Note: the PDK is modified. The flow below ran on IHP SG13G2 with a modified .lib file, in which the cells' delays, pin capacitances and power were randomly rescaled. The results are therefore not those of the original IHP SG13G2. The other PDK files (.lef, .gds, wire RC) are unchanged.

==> src/rtl/calc_opcode_encoder_pkg.sv <==
`default_nettype none
// ============================================================================
// Module   : calc_opcode_encoder_pkg
// Purpose  : Shared definitions for the calculator control path: the 3-bit
//            opcode values seen by the calculator FSM, the encoder state
//            encodings, button index map and the press priority encoder.
// Ports    : none (package)
// Revision : 1.0 - initial release
// ============================================================================
package calc_opcode_encoder_pkg;

  // Opcodes driven to the calculator FSM. 3'b011 is never produced.
  localparam logic [2:0] OP_CLEAR = 3'b000;
  localparam logic [2:0] OP_LOAD  = 3'b001;
  localparam logic [2:0] OP_ENTER = 3'b010;
  localparam logic [2:0] OP_OP0   = 3'b100;
  localparam logic [2:0] OP_OP1   = 3'b101;
  localparam logic [2:0] OP_OP2   = 3'b110;
  localparam logic [2:0] OP_IDLE  = 3'b111;

  // Encoder FSM states.
  localparam logic [1:0] S_IDLE     = 2'd0;
  localparam logic [1:0] S_HOLD     = 2'd1;
  localparam logic [1:0] S_WAIT_REL = 2'd2;

  // Bit positions of each button in the packed button vectors.
  localparam int NUM_BTN   = 6;
  localparam int BTN_CLEAR = 0;
  localparam int BTN_LOAD  = 1;
  localparam int BTN_ENTER = 2;
  localparam int BTN_OP0   = 3;
  localparam int BTN_OP1   = 4;
  localparam int BTN_OP2   = 5;

  // Priority: clear > enter > load > op2 > op1 > op0.
  function automatic logic [2:0] encode_press(input logic [NUM_BTN-1:0] i_press);
    logic [2:0] w_op;
    if (i_press[BTN_CLEAR])      w_op = OP_CLEAR;
    else if (i_press[BTN_ENTER]) w_op = OP_ENTER;
    else if (i_press[BTN_LOAD])  w_op = OP_LOAD;
    else if (i_press[BTN_OP2])   w_op = OP_OP2;
    else if (i_press[BTN_OP1])   w_op = OP_OP1;
    else if (i_press[BTN_OP0])   w_op = OP_OP0;
    else                         w_op = OP_IDLE;
    return w_op;
  endfunction

endpackage : calc_opcode_encoder_pkg
`default_nettype wire

==> src/rtl/calc_opcode_encoder_debounce.sv <==
`default_nettype none
// ============================================================================
// Module   : calc_opcode_encoder_debounce
// Purpose  : One push-button front end: 2-flop synchroniser, counting
//            debouncer and registered one-cycle press pulse.
// Ports    : clk      - system clock, rising edge
//            reset    - synchronous, active-high reset
//            i_btn    - raw asynchronous button level
//            o_level  - debounced level
//            o_press  - one-cycle pulse, registered one clock after the
//                       debounced level rises
// Revision : 1.0 - initial release
// ============================================================================
module calc_opcode_encoder_debounce #(
  parameter int DEBOUNCE_CYCLES = 20000
) (
  input  logic clk,
  input  logic reset,
  input  logic i_btn,
  output logic o_level,
  output logic o_press
);

  localparam int CNT_W = $clog2(DEBOUNCE_CYCLES + 1);
  localparam logic [CNT_W-1:0] c_cnt_last = CNT_W'(DEBOUNCE_CYCLES - 1);

  logic             r_sync1;
  logic             r_sync2;
  logic             r_level;
  logic             r_level_d;
  logic             r_press;
  logic [CNT_W-1:0] r_cnt;

  always_ff @(posedge clk) begin
    if (reset) begin
      r_sync1   <= 1'b0;
      r_sync2   <= 1'b0;
      r_level   <= 1'b0;
      r_level_d <= 1'b0;
      r_press   <= 1'b0;
      r_cnt     <= '0;
    end else begin
      r_sync1   <= i_btn;
      r_sync2   <= r_sync1;
      r_level_d <= r_level;
      // Rising edge of the debounced level, registered so every output
      // downstream stays registered.
      r_press   <= r_level & ~r_level_d;
      // Any sample agreeing with the current level restarts the count, so
      // only an unbroken run of DEBOUNCE_CYCLES disagreeing samples flips it.
      if (r_sync2 == r_level) begin
        r_cnt <= '0;
      end else if (r_cnt == c_cnt_last) begin
        r_level <= ~r_level;
        r_cnt   <= '0;
      end else begin
        r_cnt <= r_cnt + CNT_W'(1);
      end
    end
  end

  assign o_level = r_level;
  assign o_press = r_press;

endmodule : calc_opcode_encoder_debounce
`default_nettype wire

==> src/rtl/calc_opcode_encoder.sv <==
`default_nettype none
// ============================================================================
// Module   : calc_opcode_encoder
// Purpose  : Turns raw calculator push-buttons into the 3-bit opcode stream
//            for the calculator FSM. Each button is debounced; presses are
//            priority-encoded and the opcode is held for HOLD_CYCLES clocks,
//            after which the block waits for all buttons to be released.
// Ports    : clk          - system clock, rising edge
//            reset        - synchronous, active-high reset
//            btn_clear    - raw clear button
//            btn_load     - raw load button
//            btn_enter    - raw enter button
//            btn_op[2:0]  - raw operator buttons
//            opcode_out   - opcode to FSM, OP_IDLE when no command
//            opcode_valid - high exactly while opcode_out != OP_IDLE
//            busy         - high while holding or waiting for release
// Revision : 1.0 - initial release
// ============================================================================
module calc_opcode_encoder
  import calc_opcode_encoder_pkg::*;
#(
  parameter int DEBOUNCE_CYCLES = 20000,
  parameter int HOLD_CYCLES     = 5
) (
  input  logic       clk,
  input  logic       reset,
  input  logic       btn_clear,
  input  logic       btn_load,
  input  logic       btn_enter,
  input  logic [2:0] btn_op,
  output logic [2:0] opcode_out,
  output logic       opcode_valid,
  output logic       busy
);

  localparam int HOLD_W = $clog2(HOLD_CYCLES + 1);
  localparam logic [HOLD_W-1:0] c_hold_last = HOLD_W'(HOLD_CYCLES - 1);

  logic [NUM_BTN-1:0] w_raw;
  logic [NUM_BTN-1:0] w_level;
  logic [NUM_BTN-1:0] w_press;

  logic [1:0]        r_state;
  logic [2:0]        r_opcode;
  logic              r_valid;
  logic              r_busy;
  logic [HOLD_W-1:0] r_hold_cnt;

  logic [1:0]        w_state_nxt;
  logic [2:0]        w_opcode_nxt;
  logic [HOLD_W-1:0] w_cnt_nxt;

  assign w_raw = {btn_op, btn_enter, btn_load, btn_clear};

  generate
    for (genvar gi = 0; gi < NUM_BTN; gi++) begin : g_btn
      calc_opcode_encoder_debounce #(
        .DEBOUNCE_CYCLES(DEBOUNCE_CYCLES)
      ) u_debounce (
        .clk    (clk),
        .reset  (reset),
        .i_btn  (w_raw[gi]),
        .o_level(w_level[gi]),
        .o_press(w_press[gi])
      );
    end
  endgenerate

  always_comb begin
    w_state_nxt  = r_state;
    w_opcode_nxt = r_opcode;
    w_cnt_nxt    = r_hold_cnt;
    case (r_state)
      S_IDLE: begin
        if (|w_press) begin
          w_state_nxt  = S_HOLD;
          w_opcode_nxt = encode_press(w_press);
          w_cnt_nxt    = '0;
        end
      end
      S_HOLD: begin
        // Clear restarts the hold, but a clear already on the bus runs out.
        if (w_press[BTN_CLEAR] && (r_opcode != OP_CLEAR)) begin
          w_opcode_nxt = OP_CLEAR;
          w_cnt_nxt    = '0;
        end else if (r_hold_cnt == c_hold_last) begin
          w_state_nxt  = S_WAIT_REL;
          w_opcode_nxt = OP_IDLE;
        end else begin
          w_cnt_nxt = r_hold_cnt + HOLD_W'(1);
        end
      end
      S_WAIT_REL: begin
        if (w_press[BTN_CLEAR]) begin
          w_state_nxt  = S_HOLD;
          w_opcode_nxt = OP_CLEAR;
          w_cnt_nxt    = '0;
        end else if (w_level == '0) begin
          w_state_nxt = S_IDLE;
        end
      end
      default: begin
        w_state_nxt  = S_IDLE;
        w_opcode_nxt = OP_IDLE;
        w_cnt_nxt    = '0;
      end
    endcase
  end

  // Flags are derived from the next opcode/state so they always line up
  // with the registered opcode.
  always_ff @(posedge clk) begin
    if (reset) begin
      r_state    <= S_IDLE;
      r_opcode   <= OP_IDLE;
      r_valid    <= 1'b0;
      r_busy     <= 1'b0;
      r_hold_cnt <= '0;
    end else begin
      r_state    <= w_state_nxt;
      r_opcode   <= w_opcode_nxt;
      r_valid    <= (w_opcode_nxt != OP_IDLE);
      r_busy     <= (w_state_nxt != S_IDLE);
      r_hold_cnt <= w_cnt_nxt;
    end
  end

  assign opcode_out   = r_opcode;
  assign opcode_valid = r_valid;
  assign busy         = r_busy;

endmodule : calc_opcode_encoder
`default_nettype wire
==> config.mk <==
export PLATFORM = ihp-sg13g2
export DESIGN_NAME = calc_opcode_encoder
export DESIGN_NICKNAME = d
export VERILOG_FILES = /design/src/rtl/calc_opcode_encoder_pkg.sv /design/src/rtl/calc_opcode_encoder_debounce.sv /design/src/rtl/calc_opcode_encoder.sv
export SDC_FILE = /design/constraint.sdc
export NUM_CORES = 1
export LEC_CHECK = 0
export ABC_CLOCK_PERIOD_IN_PS = 2300
export BUFFER_PORTS_ARGS = -buffer_cell sg13g2_buf_2
export CORE_MARGIN = 22
export CORE_UTILIZATION = 55
export CTS_BUF_LIST = sg13g2_buf_16
export DETAILED_ROUTE_END_ITERATION = 6
export LIB_FILES = /design/modified/sg13g2_stdcell_typ_1p20V_25C.lib
export PLACE_DENSITY = 0.83
export RECOVER_POWER = 25
export SLEW_MARGIN = 30
export SYNTH_ARGS = -nofsm -noshare
export SYNTH_HDL_FRONTEND = slang
export SYNTH_HIERARCHICAL = 1
export SYNTH_SLANG_ARGS = --single-unit
==> constraint.sdc <==
create_clock -name clk -period 2.3 [get_ports clk]
set_input_delay 0.23 -clock clk [delete_from_list [all_inputs] [get_ports clk]]
set_output_delay 0.23 -clock clk [all_outputs]
set_load 0.05 [all_outputs]
==> ihp-sg13g2_excerpts/config.mk <==
# Some lines of ihp-sg13g2/config.mk
# The design's config.mk overrides what is set with ?=.
export DONT_USE_CELLS += \
sg13g2_lgcp_1 \
sg13g2_sighold \
sg13g2_slgcp_1 \
sg13g2_dfrbp_2
export IO_PLACER_V ?= Metal2
export IO_PLACER_H ?= Metal3
export MIN_ROUTING_LAYER    ?= Metal2
export MAX_ROUTING_LAYER    ?= Metal5
==> ihp-sg13g2_excerpts/tech.lef <==
# Some lines of ihp-sg13g2/lef/sg13g2_tech.lef
LAYER Metal2
  TYPE ROUTING ;
  DIRECTION VERTICAL ;
  PITCH 0.48 ;
  WIDTH 0.20 ;
END Metal2
LAYER Metal3
  TYPE ROUTING ;
  DIRECTION HORIZONTAL ;
  PITCH 0.42 ;
  WIDTH 0.20 ;
END Metal3
LAYER Metal4
  TYPE ROUTING ;
  DIRECTION VERTICAL ;
  PITCH 0.48 ;
  WIDTH 0.20 ;
END Metal4
LAYER Metal5
  TYPE ROUTING ;
  DIRECTION HORIZONTAL ;
  PITCH 0.42 ;
  WIDTH 0.20 ;
END Metal5
# Some lines of ihp-sg13g2/lef/sg13g2_stdcell.lef
SITE CoreSite
  CLASS CORE ;
  SIZE 0.48 BY 3.78 ;
END CoreSite
==> ihp-sg13g2_excerpts/setRC.tcl <==
# Some lines of ihp-sg13g2/setRC.tcl
# Resistance in kohm and capacitance in pF, per um of wire. Final timing uses extracted values instead.
set_layer_rc -layer Metal2 -resistance 2.53519E-03 -capacitance 1.69121E-04
set_layer_rc -layer Metal3 -resistance 1.54329E-03 -capacitance 1.82832E-04
set_layer_rc -layer Metal4 -resistance 6.31424E-04 -capacitance 1.66454E-04
set_layer_rc -layer Metal5 -resistance 6.84051E-04 -capacitance 8.57431E-05
set_wire_rc -signal -resistance 2.07259E-03 -capacitance 1.73072E-04
set_wire_rc -clock -resistance 2.48603E-03 -capacitance 1.44812E-04
==> ihp-sg13g2_excerpts/modified/cells.lib <==
/* modified .lib (not the original values) */
/* An excerpt, not the whole library; the values are the modified ones that the flow read. Cells:
   for some kinds of gate, the type with the most instances after synthesis of the first run. Some
   cells of the worst setup path after layout of the first run are included. Some of that path's
   arcs have their delay table, with only the index points near the path's slews and loads. The
   other tables are samples, cut to their first index points. Everything else is left out. */
/* /design/modified/sg13g2_stdcell_typ_1p20V_25C.lib (modified) */
library (sg13g2_stdcell_typ_1p20V_25C) {
  delay_model : table_lookup;
  capacitive_load_unit (1,pf);
  leakage_power_unit : "1pW";
  time_unit : "1ns";
  voltage_unit : "1V";
  nom_voltage : 1.2;
  power_lut_template (POWER_7x7ds1) {
    variable_1 : input_transition_time;
    variable_2 : total_output_net_capacitance;
  }
  lu_table_template (TIMING_DELAY_7x7ds1) {
    variable_1 : input_net_transition;
    variable_2 : total_output_net_capacitance;
  }
  power_lut_template (passive_POWER_7x1ds1) {
    variable_1 : input_transition_time;
  }
  cell (sg13g2_a21oi_2) {
    area : 14.5152;
    cell_leakage_power : 421.261;
    pin (Y) {
      direction : "output";
      function : "!((A1*A2)+B1)";
      timing () {
        related_pin : "A1";
        timing_sense : negative_unate;
        timing_type : combinational;
        cell_rise (TIMING_DELAY_7x7ds1) {
          index_1 ("0.0186, 0.0966");
          index_2 ("0.001, 0.0468");
          values ( \
            "0.0717179, 0.299914", \
            "0.11306, 0.3543" \
          );
        }
      }
    }
    pin (A1) {
      direction : "input";
      capacitance : 0.00372035;
    }
    pin (A2) {
      direction : "input";
      capacitance : 0.00389138;
    }
    pin (B1) {
      direction : "input";
      capacitance : 0.00360967;
    }
  }
  cell (sg13g2_and2_1) {
    area : 9.072;
    cell_leakage_power : 389.436;
    pin (X) {
      direction : "output";
      function : "(A*B)";
    }
    pin (A) {
      direction : "input";
      capacitance : 0.00195777;
    }
    pin (B) {
      direction : "input";
      capacitance : 0.00195281;
    }
  }
  cell (sg13g2_and4_2) {
    area : 16.3296;
    pin (X) {
      direction : "output";
      function : "(A*B*C*D)";
      timing () {
        related_pin : "A";
        timing_sense : positive_unate;
        timing_type : combinational;
        cell_rise (TIMING_DELAY_7x7ds1) {
          index_1 ("0.174, 0.3294, 0.6408");
          index_2 ("0.001, 0.0468");
          values ( \
            "0.295678, 0.442393", \
            "0.360543, 0.511432", \
            "0.456465, 0.619409" \
          );
        }
      }
    }
    pin (A) {
      direction : "input";
      capacitance : 0.00182773;
    }
    pin (B) {
      direction : "input";
      capacitance : 0.00191929;
    }
    pin (C) {
      direction : "input";
      capacitance : 0.0019176;
    }
    pin (D) {
      direction : "input";
      capacitance : 0.00192277;
    }
  }
  cell (sg13g2_buf_1) {
    area : 7.2576;
    cell_leakage_power : 315.507;
    pin (X) {
      direction : "output";
      function : "A";
      timing () {
        related_pin : "A";
        timing_sense : positive_unate;
        timing_type : combinational;
        cell_rise (TIMING_DELAY_7x7ds1) {
          index_1 ("0.3294, 0.6408");
          index_2 ("0.001, 0.0234");
          values ( \
            "0.212653, 0.324326", \
            "0.27529, 0.398413" \
          );
        }
      }
    }
    pin (A) {
      direction : "input";
      capacitance : 0.00149384;
    }
  }
  cell (sg13g2_dfrbpq_1) {
    area : 48.9888;
    cell_leakage_power : 1143.56;
    pin (Q) {
      direction : "output";
      function : "IQ";
      timing () {
        related_pin : "CLK";
        timing_sense : non_unate;
        timing_type : rising_edge;
        cell_rise (TIMING_DELAY_7x7ds1) {
          index_1 ("0.0186, 0.0966");
          index_2 ("0.0234, 0.039, 0.0648");
          values ( \
            "0.440896, 0.527095, 0.670117", \
            "0.516807, 0.603237, 0.745546" \
          );
        }
      }
    }
    pin (CLK) {
      direction : "input";
      capacitance : 0.0026035;
      internal_power () {
        rise_power (passive_POWER_7x1ds1) {
          index_1 ("0.0186, 0.0966, 0.174");
          values ( \
            "0.0079537, 0.00767556, 0.00769457" \
          );
        }
      }
    }
    pin (D) {
      direction : "input";
      capacitance : 0.00133444;
    }
    pin (RESET_B) {
      direction : "input";
      capacitance : 0.00478146;
    }
    ff (IQ,IQN) {
      clear : "RESET_B'";
      clocked_on : "CLK";
      next_state : "D";
    }
  }
  cell (sg13g2_inv_1) {
    area : 5.4432;
    cell_leakage_power : 178.929;
    pin (Y) {
      direction : "output";
      function : "!(A)";
      timing () {
        related_pin : "A";
        timing_sense : negative_unate;
        timing_type : combinational;
        cell_rise (TIMING_DELAY_7x7ds1) {
          index_1 ("0.0186, 0.0966");
          index_2 ("0.001, 0.0234");
          values ( \
            "0.0331092, 0.136684", \
            "0.0641318, 0.20508" \
          );
        }
      }
    }
    pin (A) {
      direction : "input";
      capacitance : 0.00206456;
    }
  }
  cell (sg13g2_mux2_1) {
    area : 18.144;
    cell_leakage_power : 527.165;
    pin (X) {
      direction : "output";
      function : "(!S*A0)+(S*A1)";
      timing () {
        related_pin : "A0";
        timing_sense : positive_unate;
        timing_type : combinational;
        cell_rise (TIMING_DELAY_7x7ds1) {
          index_1 ("0.0186, 0.0966, 0.174");
          index_2 ("0.001, 0.0234, 0.039");
          values ( \
            "0.0878716, 0.166418, 0.21579", \
            "0.127371, 0.206288, 0.255768", \
            "0.154251, 0.234161, 0.283799" \
          );
        }
      }
    }
    pin (A0) {
      direction : "input";
      capacitance : 0.00208541;
    }
    pin (A1) {
      direction : "input";
      capacitance : 0.00216346;
    }
    pin (S) {
      direction : "input";
      capacitance : 0.00378773;
    }
  }
  cell (sg13g2_nand4_1) {
    area : 10.8864;
    cell_leakage_power : 154.756;
    pin (Y) {
      direction : "output";
      function : "!(A*B*C*D)";
      timing () {
        related_pin : "D";
        timing_sense : negative_unate;
        timing_type : combinational;
        cell_fall (TIMING_DELAY_7x7ds1) {
          index_1 ("0.0186, 0.0966, 0.174");
          index_2 ("0.001, 0.0234, 0.039");
          values ( \
            "0.126923, 0.399162, 0.586662", \
            "0.166455, 0.443677, 0.631729", \
            "0.193545, 0.479557, 0.668433" \
          );
        }
      }
    }
    pin (A) {
      direction : "input";
      capacitance : 0.00215327;
    }
    pin (B) {
      direction : "input";
      capacitance : 0.00225775;
    }
    pin (C) {
      direction : "input";
      capacitance : 0.0022718;
    }
    pin (D) {
      direction : "input";
      capacitance : 0.00224951;
    }
  }
  cell (sg13g2_nor2_1) {
    area : 7.2576;
    cell_leakage_power : 239.649;
    pin (Y) {
      direction : "output";
      function : "!(A+B)";
      timing () {
        related_pin : "A";
        timing_sense : negative_unate;
        timing_type : combinational;
        cell_fall (TIMING_DELAY_7x7ds1) {
          index_1 ("0.0966, 0.174");
          index_2 ("0.001, 0.0234, 0.039");
          values ( \
            "0.0740688, 0.177476, 0.231011", \
            "0.0957786, 0.228449, 0.290953" \
          );
        }
      }
      internal_power () {
        related_pin : "B";
        rise_power (POWER_7x7ds1) {
          index_1 ("0.0186, 0.0966");
          index_2 ("0.001, 0.0234, 0.039");
          values ( \
            "0.00182498, 0.00216632, 0.00216837", \
            "0.00175682, 0.00195938, 0.0019884" \
          );
        }
      }
    }
    pin (A) {
      direction : "input";
      capacitance : 0.00200685;
    }
    pin (B) {
      direction : "input";
      capacitance : 0.00192658;
    }
  }
  cell (sg13g2_o21ai_1) {
    area : 9.072;
    cell_leakage_power : 243.149;
    pin (Y) {
      direction : "output";
      function : "!((A1+A2)*B1)";
      timing () {
        related_pin : "A2";
        timing_sense : negative_unate;
        timing_type : combinational;
        cell_rise (TIMING_DELAY_7x7ds1) {
          index_1 ("0.174, 0.3294");
          index_2 ("0.001, 0.0234");
          values ( \
            "0.213828, 0.564986", \
            "0.272502, 0.692439" \
          );
        }
      }
    }
    pin (A1) {
      direction : "input";
      capacitance : 0.0023938;
    }
    pin (A2) {
      direction : "input";
      capacitance : 0.00237183;
    }
    pin (B1) {
      direction : "input";
      capacitance : 0.00227884;
    }
  }
  cell (sg13g2_or4_1) {
    area : 14.5152;
    cell_leakage_power : 174.994;
    pin (X) {
      direction : "output";
      function : "(A+B+C+D)";
      timing () {
        related_pin : "A";
        timing_sense : positive_unate;
        timing_type : combinational;
        cell_rise (TIMING_DELAY_7x7ds1) {
          index_1 ("0.0186, 0.0966");
          index_2 ("0.001, 0.0234");
          values ( \
            "0.106729, 0.216762", \
            "0.174795, 0.284586" \
          );
        }
      }
    }
    pin (A) {
      direction : "input";
      capacitance : 0.00196677;
    }
    pin (B) {
      direction : "input";
      capacitance : 0.00189783;
    }
    pin (C) {
      direction : "input";
      capacitance : 0.00187294;
    }
    pin (D) {
      direction : "input";
      capacitance : 0.00181054;
    }
  }
  cell (sg13g2_tiehi) {
    area : 7.2576;
    cell_leakage_power : 131.229;
    pin (L_HI) {
      direction : "output";
      function : "1";
    }
  }
  cell (sg13g2_xnor2_1) {
    area : 14.5152;
    cell_leakage_power : 323.313;
    pin (Y) {
      direction : "output";
      function : "!(A^B)";
      timing () {
        related_pin : "A";
        timing_sense : non_unate;
        timing_type : combinational;
        cell_rise (TIMING_DELAY_7x7ds1) {
          index_1 ("0.0186, 0.0966, 0.174");
          index_2 ("0.001, 0.0234");
          values ( \
            "0.0685391, 0.234883", \
            "0.103242, 0.275415", \
            "0.124799, 0.310422" \
          );
        }
      }
      internal_power () {
        related_pin : "B";
        rise_power (POWER_7x7ds1) {
          index_1 ("0.0186, 0.0966, 0.174");
          index_2 ("0.001, 0.0234, 0.039");
          values ( \
            "0.00723874, 0.00720866, 0.00704443", \
            "0.0069319, 0.00707536, 0.0070405", \
            "0.00693698, 0.00708804, 0.007038" \
          );
        }
      }
    }
    pin (A) {
      direction : "input";
      capacitance : 0.00539692;
    }
    pin (B) {
      direction : "input";
      capacitance : 0.00488478;
    }
  }
}
Results with the modified .lib:
The excerpt's cells in the synthesized netlist of the first run
Instances and area: dfrbpq_1 (count 130, total area 6368.5 µm²); nor2_1 (count 116, total area 841.9 µm²); xnor2_1 (count 53, total area 769.3 µm²); nand4_1 (count 32, total area 348.4 µm²); and2_1 (count 23, total area 208.7 µm²); o21ai_1 (count 14, total area 127.0 µm²); inv_1 (count 11, total area 59.9 µm²); tiehi (count 7, total area 50.8 µm²); mux2_1 (count 6, total area 108.9 µm²); buf_1 (count 6, total area 43.5 µm²); and4_2 (count 5, total area 81.6 µm²); or4_1 (count 5, total area 72.6 µm²); a21oi_2 (count 4, total area 58.1 µm²); other types (22) (count 196, total area 2086.5 µm²); all cells (count 608, total area 11225.6 µm²).

Slew, load and delay along the final worst setup path of the first run
With extracted wires. A load is pins plus wire; the timer also models wire resistance, so a delay can differ from the table's value at that load.

Kind: register to register. Launch clock arrival: 0.4316 ns.

Arc by arc: dfrbpq_1 (arc CLK -> Q, transitions rise -> rise, wire delay to the input 0.0000 ns, slew at the input 0.0307 ns, fanout 6, load 0.0236 pF, arc delay 0.4536 ns, arrival at the output 0.8852 ns); and4_2 (arc A -> X, transitions rise -> rise, wire delay to the input 0.0002 ns, slew at the input 0.2024 ns, fanout 5, load 0.0182 pF, arc delay 0.3626 ns, arrival at the output 1.2480 ns); nand4_1 (arc D -> Y, transitions rise -> fall, wire delay to the input 0.0002 ns, slew at the input 0.1058 ns, fanout 2, load 0.0065 pF, arc delay 0.2378 ns, arrival at the output 1.4861 ns); o21ai_1 (arc A2 -> Y, transitions fall -> rise, wire delay to the input 0.0000 ns, slew at the input 0.2024 ns, fanout 4, load 0.0142 pF, arc delay 0.4388 ns, arrival at the output 1.9249 ns); buf_1 (arc A -> X, transitions rise -> rise, wire delay to the input 0.0001 ns, slew at the input 0.3823 ns, fanout 7, load 0.0210 pF, arc delay 0.3246 ns, arrival at the output 2.2496 ns); nor2_1 (arc A -> Y, transitions rise -> fall, wire delay to the input 0.0003 ns, slew at the input 0.1561 ns, fanout 1, load 0.0036 pF, arc delay 0.1054 ns, arrival at the output 2.3553 ns).

Arrival time: 2.3553 ns. Required time: 2.4789 ns. Slack: 0.1235 ns.

Results with the modified .lib:
==> results of run 1 <==
==> metrics by stage <==
step                      total power [mW]  setup TNS, ps  hold WS (ps)
after floorplan                       2.27              0           327
after global placement                2.28              0           433
after detailed placement              2.28           -464           438
after CTS                             7.10              0          23.3
after global routing                  7.24          -43.4          6.59
final                                 7.07              0          51.5
==> layout make-up <==
| class | instances | share of cell area (%) |
|---|---|---|
| clock inverters | 2 | 0.0752 |
| clock buffers | 49 | 15.3 |
| flip-flops and latches | 130 | 44.0 |
| inverters | 11 | 0.413 |
| tie cells | 130 | 6.51 |
| repair buffers | 37 | 1.94 |
| multi-input cells | 446 | 31.7 |
==> layout by cell type (no fill, tap or decap), types with 23 or more instances in the layout <==
master    Yosys  routed
nor2_1      116     116
dfrbpq_1    130     130
tiehi         7     130
nand3_1      25      25
buf_1         6      30
nor2b_1      40      40
nand4_1      32      32
nor4_1       23      23
xor2_1       38      38
buf_16        0      49
nand2_1      27      27
xnor2_1      53      53
and2_1       23      23
==> cells by family after synthesis <==
kind of cell / count (synthesis) / share of synthesized area [%]
XOR/XNOR: 91 / 11.8
flip-flops: 130 / 56.7
AND/OR/NAND/NOR: 323 / 25.6
other: 7 / 0.453
buffers and inverters: 25 / 1.87
multiplexers: 7 / 1.15
AO/OA/AOI/OAI: 25 / 2.42
==> Yosys cell counts (all sizes together) <==
cell | instances | area [µm²]
a221oi | 3 | 43.5
or4 | 5 | 72.6
nand2b | 9 | 87.1
a22oi | 2 | 21.7
inv | 11 | 59.9
nor4 | 23 | 250
nand4 | 32 | 348
xnor2 | 53 | 769
tiehi | 7 | 50.8
and4 | 7 | 111
xor2 | 38 | 552
or3 | 2 | 25.4
nor3 | 8 | 79.8
nand3b | 1 | 12.7
a21oi | 5 | 67.1
nand3 | 25 | 227
or2 | 2 | 18.1
mux2 | 7 | 129
a21o | 1 | 12.7
o21ai | 14 | 127
buf | 14 | 151
nand2 | 30 | 229
nor2 | 116 | 842
dfrbpq | 130 | 6370
nor2b | 40 | 363
and2 | 23 | 209
==> worst register-to-register path: stages (launching register included) <==
cell	delay, ps
dfrbpq_1	450
and4_2	360
nand4_1	240
o21ai_1	440
buf_1	320
nor2_1	110
==> path summary, 6_finish.rpt <==
check	startpoint	end	depth (start not counted)
hold reg to reg	g_btn[5].u_debounce/r_level_d	g_btn[5].u_debounce/o_press	1
setup / recovery	g_btn[0].u_debounce/r_cnt[0]	g_btn[0].u_debounce/r_cnt[3]	5
setup reg to reg	g_btn[0].u_debounce/r_cnt[0]	g_btn[0].u_debounce/r_cnt[3]	5
hold / removal	btn_clear	g_btn[0].u_debounce/r_sync1	2
==> layer usage <==
layer   vias up  track usage (%)  share of wire (%)
Metal1     2421                -                  -
Metal2     2054             19.7                 59
Metal3      125             9.82                 38
Metal5        -                0              0.070
Metal4        4           0.0787                3.2
==> flip-flops by register name, summed over array words and instances, names as in the netlist <==
register,count
opcode_out,3
g_btn.u_debounce/o_press,6
g_btn.u_debounce/o_level,6
opcode_valid,1
busy,1
r_state,2
r_hold_cnt,3
g_btn.u_debounce/r_sync1,6
g_btn.u_debounce/r_sync2,6
g_btn.u_debounce/r_level_d,6
g_btn.u_debounce/r_cnt,90
==> power groups by stage <==
stage,Sequential (mW),Clock (mW),Combinational (mW)
2_1_floorplan,2.23,0,0.0353
3_3_place_gp,2.23,0,0.0490
3_5_place_dp,2.23,0,0.0501
4_1_cts,2.21,4.84,0.0522
5_1_grt,2.21,4.97,0.0670
6_report,2.21,4.81,0.0577
==> what timing repair did <==
item                       in CTS  in global routing
setup endpoints to repair      10                 19
setup buffers                   2                  2
hold buffers                    0                  0
pin swaps                       1                  3
==> flow_results.org, run 1 <==
** Outcome
- Run status :: finished, violations left
- The checks that failed: max-fanout violations.

** Floorplan
- Pin placement for this block handled 13 I/O pins.
- The die is 187 µm wide.
- The floorplan step defined a core boundary enclosing 19900 µm².
- Tap Count :: 0
- Starting utilization of the core area :: a little under three fifths
- Die area :: 34900 µm²
- Die Y :: ~190 µm
- Total number of placement rows :: 37

** Global routing
- Initial antenna violation count :: 0
- Vias in the first global route :: 4618
- Pin count of the biggest net entering global routing :: 17
- GRT Overall Usage :: 7.11%
- First-pass GRT wire length :: 28600 µm
- The total overflow left after global routing is 0.

** STA
- The max-fanout violation count came to 1.
- Slew at the pin closest to its max-slew limit :: around 520 ps
- Final setup margin :: 124 ps
- Pins over their slew limit :: 0
- Based on the critical path, the design can be clocked at up to 0.459 GHz.
- The final critical path takes up 94.6% of the cycle.
- Setup violations remaining at the end of the flow were counted as 0.
- Min cycle time layout :: 2180 ps
- Clock tree skew after final layout :: 9.96 ps
- In this run the tightest slew margin relative to its limit is around 79%.
- Hold violation total from the final report :: 0

** Drt
- Drt initial violations :: 347
- The routed design has 17100 µm of wire.
- Dividing the detail-routed wire length by the instance count gives 21.3 µm.
- The routed design uses 548 µm of Metal4 wire.
- Residual DRC :: 0
- The pre-antenna-repair detailed-routing pass consisted of 5 iterations.
- Number of nets with antenna violations after detailed routing :: 0
- Metal3 WL post-DR :: 6500 µm
- Metal2 layer wirelength in the final routing :: 10100 µm
- Vias per Instance :: 5.72
- Total number of vias :: 4604

** Setup path
- Required time of the worst setup path :: 2480 ps
- CP Capture Type :: flip-flop
- Slowest CP cell :: dfrbpq_1
- Walking the worst path, the cells encountered are and4_2, nand4_1, o21ai_1, buf_1, nor2_1.
- For this run, the slowest stage of the critical path takes 450 ps.
- Worst Path Max Fanout :: 7
- Total buffers and inverters traversed by the critical path :: 1
- The worst setup path is launched from a flip-flop.
- The setup check on the worst reg-to-reg path leaves a slack of around 120 ps.
- Cell family contributing the most delay on the critical path :: simple AND/OR/NAND/NOR gates
- The critical path is of the flip-flop to flip-flop type.
- STA puts the critical path data arrival time at 2360 ps.

** Pwr
- IR analysis of the VDD net gives a maximum drop of 5.07 mV.
- Summed over all nets, the switching power comes to roughly 0.83 mW.
- Combinational power share :: 0.8%
- Registers are responsible for 31.2% of the overall power.
- The clock network accounts for 68.0% of the total power.
- In this run the power density over the cells is about 490 nW/µm².
- Leakage power summed over all cells :: 1080 nW
- Switching portion of total power :: 11.8%
- Internal power consumption :: around 6.2 mW

** Synth
- Proportion of synthesized chip area in sequential cells :: around 57%
- Cell area after technology mapping :: about 11000 µm²
- Post-synthesis cell count :: between 600 and 700
- The synthesized netlist contains 35 unique library cells.
- The Yosys step of the flow raised 9 warnings.
- The synthesized design contains between 100 and 150 register bits.
- Synthesized area per cell :: 18.5 µm²

** Layout
- Growth of design area from synthesis to finish :: 29.0%
- The layout has between 700 and 800 filler cells.
- In the final layout, the multi-input gates occupy 4600 µm².
- Area of all sequential standard cells :: 6370 µm²
- Once layout is complete, the utilization of the core stands at around 73%.
- # nets final :: 813
- Final standard cell count with taps included and fillers excluded :: around 810
- Antenna diode instance count :: 0
- Post-route cell area :: between 10000 and 15000 µm²
- Share of final-layout standard cells stronger than drive strength 1 :: 8.82%

** Clock network
- Resized Gates After CTS :: 0
- Counting along the longest clock path gives a buffer depth of 3.
- Inserted Clock Buffers :: a little under 50
- The H-tree was split into 5 levels.
- Clock-pin slew was measured on the worst setup and hold paths at 30 ps.
- Clock tree synthesis selected as its root buffer the cell buf_16.
- TritonCTS built the clock tree.
- CTS Sinks :: between 100 and 150
- Later-pin clock latency in the skew report :: 440 ps

** Placed design
- Final HPWL DP :: around 11000 µm
- DP Worst Slack :: -78.4 ps
- RePlAce Congestion :: 0.466
- Buffers on Ports :: 12
- Placed Cells :: 750
- Summing all placed instances gives a cell area of roughly 12000 µm².

** Job
- Max-cap violations :: 0

** Worst hold path
- The tightest min-delay check is of the primary input to flip-flop type.
No activity file was read; power rests on OpenSTA's default activity.
==> run 2: changes to the inputs <==
--- a/config.mk
+++ b/config.mk
@@ -6,13 +6,13 @@
 export NUM_CORES = 1
 export LEC_CHECK = 0
 export ABC_CLOCK_PERIOD_IN_PS = 2300
-export BUFFER_PORTS_ARGS = -buffer_cell sg13g2_buf_2
 export CORE_MARGIN = 22
 export CORE_UTILIZATION = 55
 export CTS_BUF_LIST = sg13g2_buf_16
 export DETAILED_ROUTE_END_ITERATION = 6
+export DONT_BUFFER_PORTS = 1
 export LIB_FILES = /design/modified/sg13g2_stdcell_typ_1p20V_25C.lib
-export PLACE_DENSITY = 0.83
+export PLACE_DENSITY = 0.82
 export RECOVER_POWER = 25
 export SLEW_MARGIN = 30
 export SYNTH_ARGS = -nofsm -noshare
Results with the modified .lib:
==> flow_results.org, run 2 (same netlist as run 1, synthesis figures left out) <==
** Outcome
- Run status :: finished, violations left
- Failing checks :: max-fanout violations

** Job
- Across the run, the number of max-cap violations was 0.

** STA
- The final count of hold timing violations was 0.
- Max-fanout violation count :: 1
- Relative slew margins :: approximately four fifths
- In the post-route analysis, the smallest setup slack over all paths is 139 ps.
- The clock period could shrink to 2160 ps.
- Slew at the pin closest to its max-slew limit :: between 400 and 500 ps
- Clock tree skew after final layout :: 7.37 ps
- Setup violations remaining at the end of the flow were counted as 0.
- RSZ-0062 raised after global routing :: true
- Of the available clock period, the critical path in the final layout requires between 90% and 100%.
- Derived from the worst setup path, the maximum achievable clock frequency is 0.463 GHz.
- Pins over their slew limit :: 0

** Global routing
- Initial antenna violation count :: 0
- Global routing consumed, over all layers together, under 10% of the routing resources.
- The first global-routing pass estimated 28600 µm of wire.
- Pin count of the biggest net entering global routing :: 23
- Vias in the first global route :: around 4.7k
- Congestion Overflow GR :: 0

** Drt
- Total length of routed wires :: 17300 µm
- In the final routing, the length of wire on Metal2 measures 10200 µm.
- First drt pass iteration count :: 4
- The highest metal layer carrying signal wires in the routed design is Metal4.
- Number of nets with antenna violations after detailed routing :: 0
- In the routed layout, each cell is associated on average with a via count of 5.74.
- The routed design uses between 6000 and 7000 µm of Metal3 wire.
- Routed len/inst :: 21.6 µm
- Drt initial violations :: 260
- Total number of vias :: ~4.6k
- Metal4 routed WL :: 667 µm
- Residual DRC :: 0

** Layout
- Core occupancy in the finished layout :: 72.9%
- The finished cells cover 14500 µm².
- Of the cells placed in the final design, the portion with a size suffix greater than 1 is 8.46%.
- Fill cell instance count of the final layout :: 775
- Most frequent standard cell in the layout excluding fill and tap cells :: tiehi
- Counting flops per register, the top entry is g_btn.u_debounce/r_cnt.
- In the layout the commonest cells are tiehi (130), dfrbpq_1 (129), nor2_1 (116).
- # nets final :: between 800 and 900
- The register with the most flip-flops in the layout has 90 of them.
- Antenna diode instance count :: 0
- The area growth from synthesis to layout is 29.4%.

** Pwr
- Combinational logic is responsible for less than 1% of the overall power.
- P per Cell Area :: between 400 and 500 nW/µm²
- Internal power consumption :: 6.25 mW
- Seq pwr share :: 31.2%
- Per report_power, the clock group accounts for between 60% and 70% of the total.
- Worst supply voltage drop on vdd :: 6.70 mV
- Switching portion of total power :: 11.8%
- P_sw :: 0.838 mW
- Leakage power summed over all cells :: about 1100 nW

** Floorplan
- The floorplan step set the die height to roughly 190 µm.
- X dimension of the die :: 187 µm
- Total number of placement rows :: 37
- The flow inserted 0 tap cells.
- Pin placement for this block handled 13 I/O pins.
- The floorplan step defined a die boundary enclosing 34900 µm².
- Starting utilization of the core area :: 56.3%
- Area of the core region :: 19900 µm²

** Placed design
- The congestion estimate from routability-driven global placement came to 0.466.
- At the placement stage, the worst setup path has a slack of between 90 and 100 ps.
- Input and output buffers added on the ports amount to 0.
- After legalization and detailed placement, the total HPWL measured 11100 µm.
- Placement Cell Area :: ~12000 µm²

** Clock network
- CTS Root Buffer Type :: buf_16
- TritonCTS clock tree :: built
- Clock slew at reported path FFs :: 30 ps
- In this run the deepest clock path goes through 3 buffers.
- Later-pin clock latency in the skew report :: 430 ps
- Inserted Clock Buffers :: 49
- Level count of the clock H-tree :: 5
- CTS Sinks :: between 100 and 150

** Setup path
- The worst setup path is of the flip-flop to flip-flop kind.
- STA classifies the critical path endpoint as a flip-flop.
- Total buffers and inverters traversed by the critical path :: 1
- Startpoint type of the worst setup path :: flip-flop
- Slowest CP cell :: o21ai_1
- At the worst endpoint, the arrival time is 2340 ps.
- Largest incremental delay on the critical path :: 440 ps
- Along the worst path, the maximum fanout reaches 7.
- For the worst setup path, the data required time is 2480 ps.
- Critical Path, Cell by Cell :: and4_2, nand4_1, o21ai_1, buf_2, nor2_1
- In this design, the largest share of critical-path delay is due to simple AND/OR/NAND/NOR gates.

** Worst hold path
- The tightest min-delay check is of the primary input to flip-flop type.
==> run 2: changes by cell type in the layout (fill, tap and decap cells not counted), sizes merged <==
cell | before | now
dlygate4sd3 | 0 | 7
buf | 86 | 78
==> run 2: final timing paths <==
path / start / end / slack, ps / cells after the start
setup reg to reg: g_btn[3].u_debounce/r_cnt[2] / g_btn[3].u_debounce/r_cnt[2] / 140 / 5
hold reg to reg: g_btn[0].u_debounce/r_level_d / g_btn[0].u_debounce/o_press / 440 / 1
setup / recovery: g_btn[3].u_debounce/r_cnt[2] / g_btn[3].u_debounce/r_cnt[2] / 140 / 5
hold / removal: reset / g_btn[2].u_debounce/r_cnt[4] / 20 / 2
==> run 2: layout make-up <==
class	instances	area, µm²	area share, %
Clock buffer	49	2220	15.3
Sequential cell	130	6370	43.8
Tie cell	130	943	6.49
Timing Repair Buffer	36	332	2.29
Clock inverter	2	10.9	0.0749
Multi-Input combinational cell	446	4590	31.6
Inverter	11	59.9	0.412
==> run 2: power groups by stage <==
stage                     logic [mW]  clock network (mW)  registers, mW
after floorplan               0.0353                   0           2.23
after global placement        0.0390                   0           2.23
after detailed placement      0.0398                   0           2.23
after CTS                     0.0532                4.85           2.21
after global routing          0.0709                4.96           2.21
final                         0.0616                4.82           2.21
==> run 2: metrics by stage <==
step           power (mW)  setup TNS [ps]  std cells  hold WS, ps
5_1_grt              7.24           -1.54        804         8.18
3_5_place_dp         2.27               0        739          349
3_3_place_gp         2.27               0        739          348
4_1_cts              7.11               0        797         13.6
6_report             7.09               0        804         17.8
2_1_floorplan        2.27               0        731          327
==> run 2: metal layers <==
layer / up-vias / track usage (%)
Metal1: 2413 / -
Metal2: 2045 / 19.7
Metal3: 159 / 9.26
Metal4: 0 / 0.131
Metal5: - / 0
==> run 2: repair_timing <==
item,in CTS,in global routing
endpoints found under the hold margin,22,0
endpoints found under the setup margin,0,24
hold buffers,7,0
setup buffers,0,3
gates resized for setup,0,2
==> run 3: changes to the inputs <==
--- a/config.mk
+++ b/config.mk
@@ -5,14 +5,14 @@
 export SDC_FILE = /design/constraint.sdc
 export NUM_CORES = 1
 export LEC_CHECK = 0
-export ABC_CLOCK_PERIOD_IN_PS = 2300
+export ABC_CLOCK_PERIOD_IN_PS = 2600
 export CORE_MARGIN = 22
-export CORE_UTILIZATION = 55
+export CORE_UTILIZATION = 48
 export CTS_BUF_LIST = sg13g2_buf_16
 export DETAILED_ROUTE_END_ITERATION = 6
 export DONT_BUFFER_PORTS = 1
 export LIB_FILES = /design/modified/sg13g2_stdcell_typ_1p20V_25C.lib
-export PLACE_DENSITY = 0.82
+export PLACE_DENSITY = 0.74
 export RECOVER_POWER = 25
 export SLEW_MARGIN = 30
 export SYNTH_ARGS = -nofsm -noshare
==> constraint.sdc (replaced) <==
create_clock -name clk -period 2.6 [get_ports clk]
set_input_delay 0.26 -clock clk [delete_from_list [all_inputs] [get_ports clk]]
set_output_delay 0.26 -clock clk [all_outputs]
set_load 0.05 [all_outputs]
Results with the modified .lib:
==> flow_results.org, run 3 (same netlist as run 1, synthesis figures left out) <==
** Outcome
- The run finished, with violations left.
- Failing checks :: max-fanout violations

** Setup path
- Data on the critical path is required at its endpoint by 2770 ps.
- The worst register-to-register path ends at g_btn[4].u_debounce/r_cnt[3].
- The worst setup path is captured at a flip-flop.
- In this run the critical register-to-register path is launched from g_btn[4].u_debounce/r_cnt[0].
- Worst R2R Setup Slack :: around 150 ps
- The number of cells on the worst reg-to-reg path is 5.
- Startpoint-to-endpoint class of the critical path :: flip-flop to flip-flop
- Startpoint type of the worst setup path :: flip-flop
- Worst Path Max Fanout :: 8
- Data on the critical path arrives at its endpoint at 2630 ps.

** Global routing
- Congestion Overflow GR :: 0
- First-pass GRT wire length :: 26800 µm
- Initial antenna violation count :: 0
- The number of global-route vias before repair is 4480.
- Entering global routing, the biggest net connects 22 pins.
- GRT Overall Usage :: 5.81%

** Floorplan
- During tapcell insertion the tool placed 0 well taps.
- In this run the core area contains 40 standard-cell rows.
- Starting utilization of the core area :: 48.6%
- Boundary pin count :: 13
- The die is between 150 and 200 µm tall.
- Die area :: 38800 µm²
- X dimension of the die :: 197 µm
- The region available for standard cell placement spans about 23000 µm².

** Clock network
- The longest clock path from root to sink contains 3 buffers.
- TritonCTS built the clock tree.
- Level count of the clock H-tree :: 5
- After clock tree synthesis, the clock-pin slew on the worst setup and hold paths is approximately 30 ps.
- Later-pin clock latency in the skew report :: 440 ps
- CTS Sinks :: 130
- Inserted Clock Buffers :: 49
- CTS Root Buffer Type :: buf_16

** STA
- In this run the tightest slew margin relative to its limit is between 70% and 80%.
- The worst path needs 2450 ps of the cycle, external delays included.
- The total count of max-transition violations in the final report came to 0.
- Static timing analysis puts the maximum clock frequency at 0.408 GHz.
- Hold violation total from the final report :: 0
- Setup violations remaining at the end of the flow were counted as 0.
- Setup repair after global routing left no endpoint under its margin.
- Total negative slack for setup checks :: 0 ps
- Max-fanout violation count :: 1
- Slew at the pin closest to its max-slew limit :: 577 ps
- Clock tree skew after final layout :: 5.48 ps
- Worst slack on hold paths :: 43.4 ps
- Of the available clock period, the critical path in the final layout requires 94.3%.

** Job
- The tool flagged a number of max-cap violations equal to 0.

** Layout
- # nets final :: 804
- The number of antenna diodes in the final layout is 0.
- Flip-flop count of the largest register after layout :: 90
- Share of final-layout standard cells stronger than drive strength 1 :: approximately 7.5%
- Commonest cells after routing, fill and taps aside :: dfrbpq_1 (130), tiehi (130), nor2_1 (116)
- Largest register by flop count :: g_btn.u_debounce/r_cnt
- Growth of design area from synthesis to finish :: 28.9%

** Drt
- Number of nets with antenna violations after detailed routing :: 0
- Vias per Instance :: between 5 and 6
- Dividing the detail-routed wire length by the instance count gives between 20 and 25 µm.
- In this run, the number of DRC markers left after iteration 0 of detailed routing was about 170.
- The final layout contains routed wiring with a total length of 16200 µm.
- For this block, the via count after detailed routing is 4403.
- The pre-antenna-repair detailed-routing pass consisted of 4 iterations.
- Residual DRC :: 0

** Worst hold path
- Number of cells on the worst hold path :: 2
- The startpoint identified for the worst hold timing path is reset.
- The tightest min-delay check is of the primary input to flip-flop type.
- The path with the worst hold slack has its endpoint at g_btn[0].u_debounce/r_cnt[4].

** Pwr
- IR analysis of the VDD net gives a maximum drop of 4.09 mV.
- Summed over all cells, the static leakage comes to 1500 nW.
- Dividing total power by cell area gives a power density of around 430 nW/µm².

** Placed design
- At the end of routability-driven placement, the weighted congestion stood at 0.478.
- Final HPWL DP :: around 10000 µm
- In this run the tool buffered the top-level ports with 0 buffer cells.
==> run 3: per-layer routing <==
layer / vias up / GRT usage [%] / wire length (µm)
Metal3: 88 / 8.54 / 6430
Metal2: 1912 / 15.5 / 9530
Metal1: 2403 / - / -
Metal4: 0 / 0 / 270
Metal5: - / 0 / 0
==> run 3: how the worst max path moves through the flow <==
stage / startpoint / endpoint / slack [ps] / depth (start not counted)
floorplan: opcode_out[2] / opcode_valid / 750 / 5
global placement: g_btn[1].u_debounce/r_cnt[0] / g_btn[1].u_debounce/r_cnt[1] / 280 / 5
detailed placement: g_btn[1].u_debounce/r_cnt[0] / g_btn[1].u_debounce/r_cnt[2] / 200 / 5
CTS: g_btn[1].u_debounce/r_cnt[0] / g_btn[1].u_debounce/r_cnt[2] / 180 / 5
global route: g_btn[4].u_debounce/r_cnt[1] / g_btn[4].u_debounce/r_cnt[0] / 6 / 5
finish: g_btn[4].u_debounce/r_cnt[0] / g_btn[4].u_debounce/r_cnt[3] / 150 / 5
==> run 3: critical path, stage by stage (launching register included) <==
cell and delay, ps:
dfrbpq_1 460, and4_2 360, nand4_1 260, o21ai_1 600
buf_1 390, nor2_1 120
==> run 3: layout make-up <==
cell class / count / area, µm²
inverter: 11 / 59.9
timing repair buffer: 28 / 276
tie: 130 / 943
clock buffer: 49 / 2220
clock inverter: 2 / 10.9
sequential: 130 / 6370
fill: 1079 / 8610
multi-input combinational: 446 / 4580
==> run 3: metrics by stage <==
stage / setup slack, ps / power (mW) / area [µm²] / std cells / util, %
final: 148 / 6.27 / 14500 / 796 / 62.7
after global routing: 6.30 / 6.41 / 14500 / 796 / 62.7
after CTS: 183 / 6.30 / 14400 / 790 / 62.5
after detailed placement: 202 / 2.01 / 12100 / 731 / 52.3
after global placement: 282 / 2.01 / 12100 / 731 / 52.3
after floorplan: 749 / 2.00 / 12100 / 731 / -
==> run 3: what timing repair did <==
item                       4_1_cts  5_1_grt
resized for setup                0        0
setup endpoints to repair        0        3
hold buffers                     8        0
hold endpoints to repair        21        0
setup buffers                    0        2
==> run 3: power by group <==
group | internal (mW) | switching, mW
clock network | 3.56 | 0.706
registers | 1.95 | 0.00380
logic | 0.0185 | 0.0339
